===== src/rtl/t_port_capture.sv =====
// Capture FIFO for the CPU T output port: strobed (optionally change-only) samples are
// buffered and drained over a valid/ready interface with a registered fall-through head.
module t_port_capture #(
    parameter int unsigned WIDTH       = 8,
    parameter int unsigned DEPTH       = 8,
    parameter bit          CHANGE_ONLY = 1'b0
) (
    input  logic                   Clock,
    input  logic                   Reset,
    input  logic [WIDTH-1:0]       T_In,
    input  logic                   T_Strobe,
    output logic [WIDTH-1:0]       Out_Data,
    output logic                   Out_Valid,
    input  logic                   Out_Ready,
    output logic [$clog2(DEPTH):0] Count,
    output logic                   Full,
    output logic                   Overflow,
    output logic [7:0]             Drop_Count,
    input  logic                   Clear_Overflow
);

    localparam int unsigned PtrW = $clog2(DEPTH);
    localparam int unsigned CntW = PtrW + 1;

    logic [WIDTH-1:0] mem [DEPTH];

    logic [PtrW-1:0]  wptr_q, wptr_d;
    logic [PtrW-1:0]  rptr_q, rptr_d;
    logic [CntW-1:0]  count_q, count_d;
    logic [WIDTH-1:0] data_q, data_d;
    logic [WIDTH-1:0] last_q;
    logic             have_last_q;
    logic             valid_q;
    logic             full_q;
    logic             overflow_q, overflow_d;
    logic [7:0]       drop_q, drop_d;

    logic push_req;
    logic pop;
    logic wr_en;
    logic drop;

    always_comb begin
        push_req = T_Strobe && (!CHANGE_ONLY || !have_last_q || (T_In != last_q));
        pop      = valid_q && Out_Ready;
        // A pop in the same cycle frees the slot, so a push while full still lands.
        wr_en    = push_req && (!full_q || pop);
        drop     = push_req && full_q && !pop;

        wptr_d  = wr_en ? wptr_q + PtrW'(1) : wptr_q;
        rptr_d  = pop   ? rptr_q + PtrW'(1) : rptr_q;
        count_d = count_q;
        if (wr_en && !pop) begin
            count_d = count_q + CntW'(1);
        end else if (pop && !wr_en) begin
            count_d = count_q - CntW'(1);
        end

        // The new head may be the byte written this very cycle, which is not in mem yet.
        data_d = data_q;
        if (count_d != '0) begin
            data_d = (wr_en && (wptr_q == rptr_d)) ? T_In : mem[rptr_d];
        end

        overflow_d = overflow_q;
        drop_d     = drop_q;
        if (drop) begin
            overflow_d = 1'b1;
            if (Clear_Overflow) begin
                drop_d = 8'd1;
            end else if (drop_q != 8'hFF) begin
                drop_d = drop_q + 8'd1;
            end
        end else if (Clear_Overflow) begin
            overflow_d = 1'b0;
            drop_d     = 8'd0;
        end
    end

    always_ff @(posedge Clock) begin
        if (!Reset && wr_en) begin
            mem[wptr_q] <= T_In;
        end
    end

    always_ff @(posedge Clock) begin
        if (Reset) begin
            wptr_q      <= '0;
            rptr_q      <= '0;
            count_q     <= '0;
            data_q      <= '0;
            last_q      <= '0;
            have_last_q <= 1'b0;
            valid_q     <= 1'b0;
            full_q      <= 1'b0;
            overflow_q  <= 1'b0;
            drop_q      <= 8'd0;
        end else begin
            wptr_q     <= wptr_d;
            rptr_q     <= rptr_d;
            count_q    <= count_d;
            data_q     <= data_d;
            valid_q    <= (count_d != '0);
            full_q     <= (count_d == CntW'(DEPTH));
            overflow_q <= overflow_d;
            drop_q     <= drop_d;
            if (wr_en) begin
                last_q      <= T_In;
                have_last_q <= 1'b1;
            end
        end
    end

    assign Out_Data   = data_q;
    assign Out_Valid  = valid_q;
    assign Count      = count_q;
    assign Full       = full_q;
    assign Overflow   = overflow_q;
    assign Drop_Count = drop_q;

endmodule


===== config.mk =====
export PLATFORM = ihp-sg13g2
export DESIGN_NAME = t_port_capture
export DESIGN_NICKNAME = d
export VERILOG_FILES = /design/src/rtl/t_port_capture.sv
export SDC_FILE = /design/constraint.sdc
export NUM_CORES = 1
export LEC_CHECK = 0
export BUFFER_PORTS_ARGS = -buffer_cell sg13g2_buf_2
export CAP_MARGIN = 40
export CORE_AREA = 20 20 148 151
export DETAILED_ROUTE_END_ITERATION = 8
export DIE_AREA = 0 0 168 171
export GPL_TIMING_DRIVEN = 0
export PLACE_DENSITY = 0.74
export SYNTH_ARGS = -nofsm -noshare
export SYNTH_HDL_FRONTEND = slang
export SYNTH_SLANG_ARGS = --single-unit

===== constraint.sdc =====
create_clock -name Clock -period 2.55 [get_ports Clock]
set_input_delay 0.51 -clock Clock [delete_from_list [all_inputs] [get_ports Clock]]
set_output_delay 0.51 -clock Clock [all_outputs]
set_load 0.02 [all_outputs]

==> impl_metrics.tcl <==
set metrics [dict create \
    antenna_left 0 \
    wl_metal3_mm 6.93 \
    nWellTaps 0 \
    drtIter0Drc 136 \
    placed_cells 558 \
    slew_headroom 0.834 \
    hpwl_mm 11.7 \
    hold_violations 0 \
    grt_pass1_vias 3686 \
    syn_to_final_growth_pct 16.8 \
    port_buffers 26 \
    vdd_drop_max_v 0.00447 \
    outcome "finished, violations left" \
    dieArea_mm2 0.0287 \
    track_usage 0.0747 \
    leakage_nw 410 \
    wl_metal4_um 337 \
    yosysTopAreaCell "dfrbpq_1" \
    finalSetupTns_ns 0 \
    maxCapViolCount 0 \
    routed_wl_mm 15.1 \
    final-max-slew-violation-count 0 \
    die_h_um 171 \
    antenna_cells 0 \
    ys_types 32 \
    yosysWarnings 1 \
    fmax_ghz 0.513 \
    post_route_cells_drive_above_1_share 0.0865 \
    drcViolationCount 0 \
    wl_metal2_mm 7.78 \
    drt_pass1_iterations 4 \
    via_per_inst 5.92 \
    place_congestion 0.478 \
    clockBufferDepth 2 \
    die_w_um 168 \
    ios 36 \
    num_vias 3424 \
    cts_buffers 17 \
    finalSetupViolations 0 \
    finClkSkew_ns 0.0127 \
    layout.nets 590 \
    layout_common_cells "93 x dfrbpq_1, 93 x tiehi, 73 x mux2_1, 59 x buf_1, 28 x buf_2" \
    numClockSinks 93 \
    htree_num_levels 4 \
    fin_crit_sh 0.764 \
    worstMarginPinSlew_ns 0.417 \
    crit_fanout 8 \
    finalNonFillerCells 578 \
    synth_area_leaders "dfrbpq_1 51%, mux2_1 15%, mux4_1 9.9%" \
    antenna_found_initial 0 \
    initial_utilization 0.557 \
    insertion_delay_ns 0.34 \
    layout_min_cycle_time_ns 1.95 \
    cts_resized 0 \
    syn_area_per_cell_um2 21.3 \
    drv_fanout 1 \
    yosysTopAreaCellShare 0.514 \
    crit_arrival_ns 2.17 \
    cp-start-kind "flip-flop" \
    critical_path_required_ns 2.77 \
    cts_root_buf "buf_4" \
    cts_tree "done" \
    rsz0062_at_grt "false" \
    syn_inst 416 \
    synthFlopType "dfrbpq_1" \
    power_density_mw_per_mm2 370 \
    num_rows 33 \
    clk_pin_slew_ns 0.04 \
    fin_total_pwr_mw 3.82 \
    grt-ovfl-total 0 \
    violations "fanout limit" \
    end_kind "flip-flop" \
    yosysSeqAreaShare 0.514 \
    holdCritPathClass "reg2reg" \
    cts_setup_buffers 0 \
    syn-cell-area_mm2 0.00886 \
    cts-hold-fix-buffers 0 \
    grt_max_degree 17 \
    detail_route.wl_per_cell_um 26.0 \
    fp.coreArea_mm2 0.0159 \
    grt_pass1_wl_mm 24.3 \
    worstSetupPathType "reg2reg" \
    ys_ff_latch 93 \
    fillCellCount 749 \
]
[state kept, by name, indices dropped and copies added (netlist names)]
name        flops
Count           4
Drop_Count      8
Full            1
Out_Data        8
Out_Valid       1
Overflow        1
mem            64
rptr_q          3
wptr_q          3
[stage by stage]
stage	hold slack, ns	utilization	instance area, µm²	setup slack [ns]
floorplan	0.297	-	9530	0.958
global placement	0.289	0.613	9770	0.660
detailed placement	0.284	0.624	9940	0.453
CTS	0.283	0.650	10300	0.580
global route	0.269	0.650	10300	0.454
finish	0.291	0.650	10300	0.602
[worst paths after layout]
| path | depth (start not counted) | end | from | slack (ns) |
|---|---|---|---|---|
| setup / recovery | 8 | Out_Data[4] | rptr_q[1] | 0.60 |
| hold / removal | 2 | Overflow | Overflow | 0.29 |
| setup reg to reg | 8 | Out_Data[4] | rptr_q[1] | 0.60 |
| hold reg to reg | 2 | Overflow | Overflow | 0.29 |
[critical path: stages, from the launching register on]
cell,delay (ns)
dfrbpq_1,0.21
buf_16,0.09
buf_1,0.24
buf_1,0.23
buf_1,0.38
mux4_1,0.35
mux2_1,0.13
o21ai_1,0.12
o21ai_1,0.07
[cell usage after synthesis, types with 3 or more instances]
cell type and instances:
a21oi_1 8, a221oi_1 3, a22oi_1 8, and2_1 8
buf_1 35, dfrbpq_1 93, inv_1 19, mux2_1 73
mux4_1 23, nand2_1 22, nand3_1 21, nand3b_1 3
nor2_1 20, nor3_1 19, o21ai_1 19, xnor2_1 10
xor2_1 7
[power by group]
part	internal (mW)	switching, mW
registers	2.29	0.103
clock network	0.477	0.360
logic	0.328	0.266
total	3.09	0.730
[cell families (layout without fill, tap and decap cells)]
group | after synthesis | in the layout | share of synthesized area
buf+inv | 59 | 129 | 0.0528
simple gates | 110 | 110 | 0.111
flops | 93 | 93 | 0.514
xor+xnor | 17 | 17 | 0.0278
compound gates | 40 | 40 | 0.0452
other cells | 1 | 93 | 0.000819
mux | 96 | 96 | 0.248
[final cells by class]
cell class	instances	area, µm²	area share
plain buffers	40	365	0.0352
clock buffers	17	392	0.0379
clock inverters	3	16.3	0.00158
inverters	19	103	0.00999
multi-input cells	263	3830	0.370
flip-flops and latches	93	4560	0.440
tie cells	93	675	0.0652
repair buffers	50	410	0.0396
[routing by layer]
layer / GRT usage / vias up / share of wire
Metal1: - / 1806 / -
Metal2: 0.184 / 1562 / 0.52
Metal3: 0.123 / 56 / 0.46
Metal4: 0 / 0 / 0.022
Metal5: 0 / - / 0
Note: power is estimated with default switching activity, not from simulation.
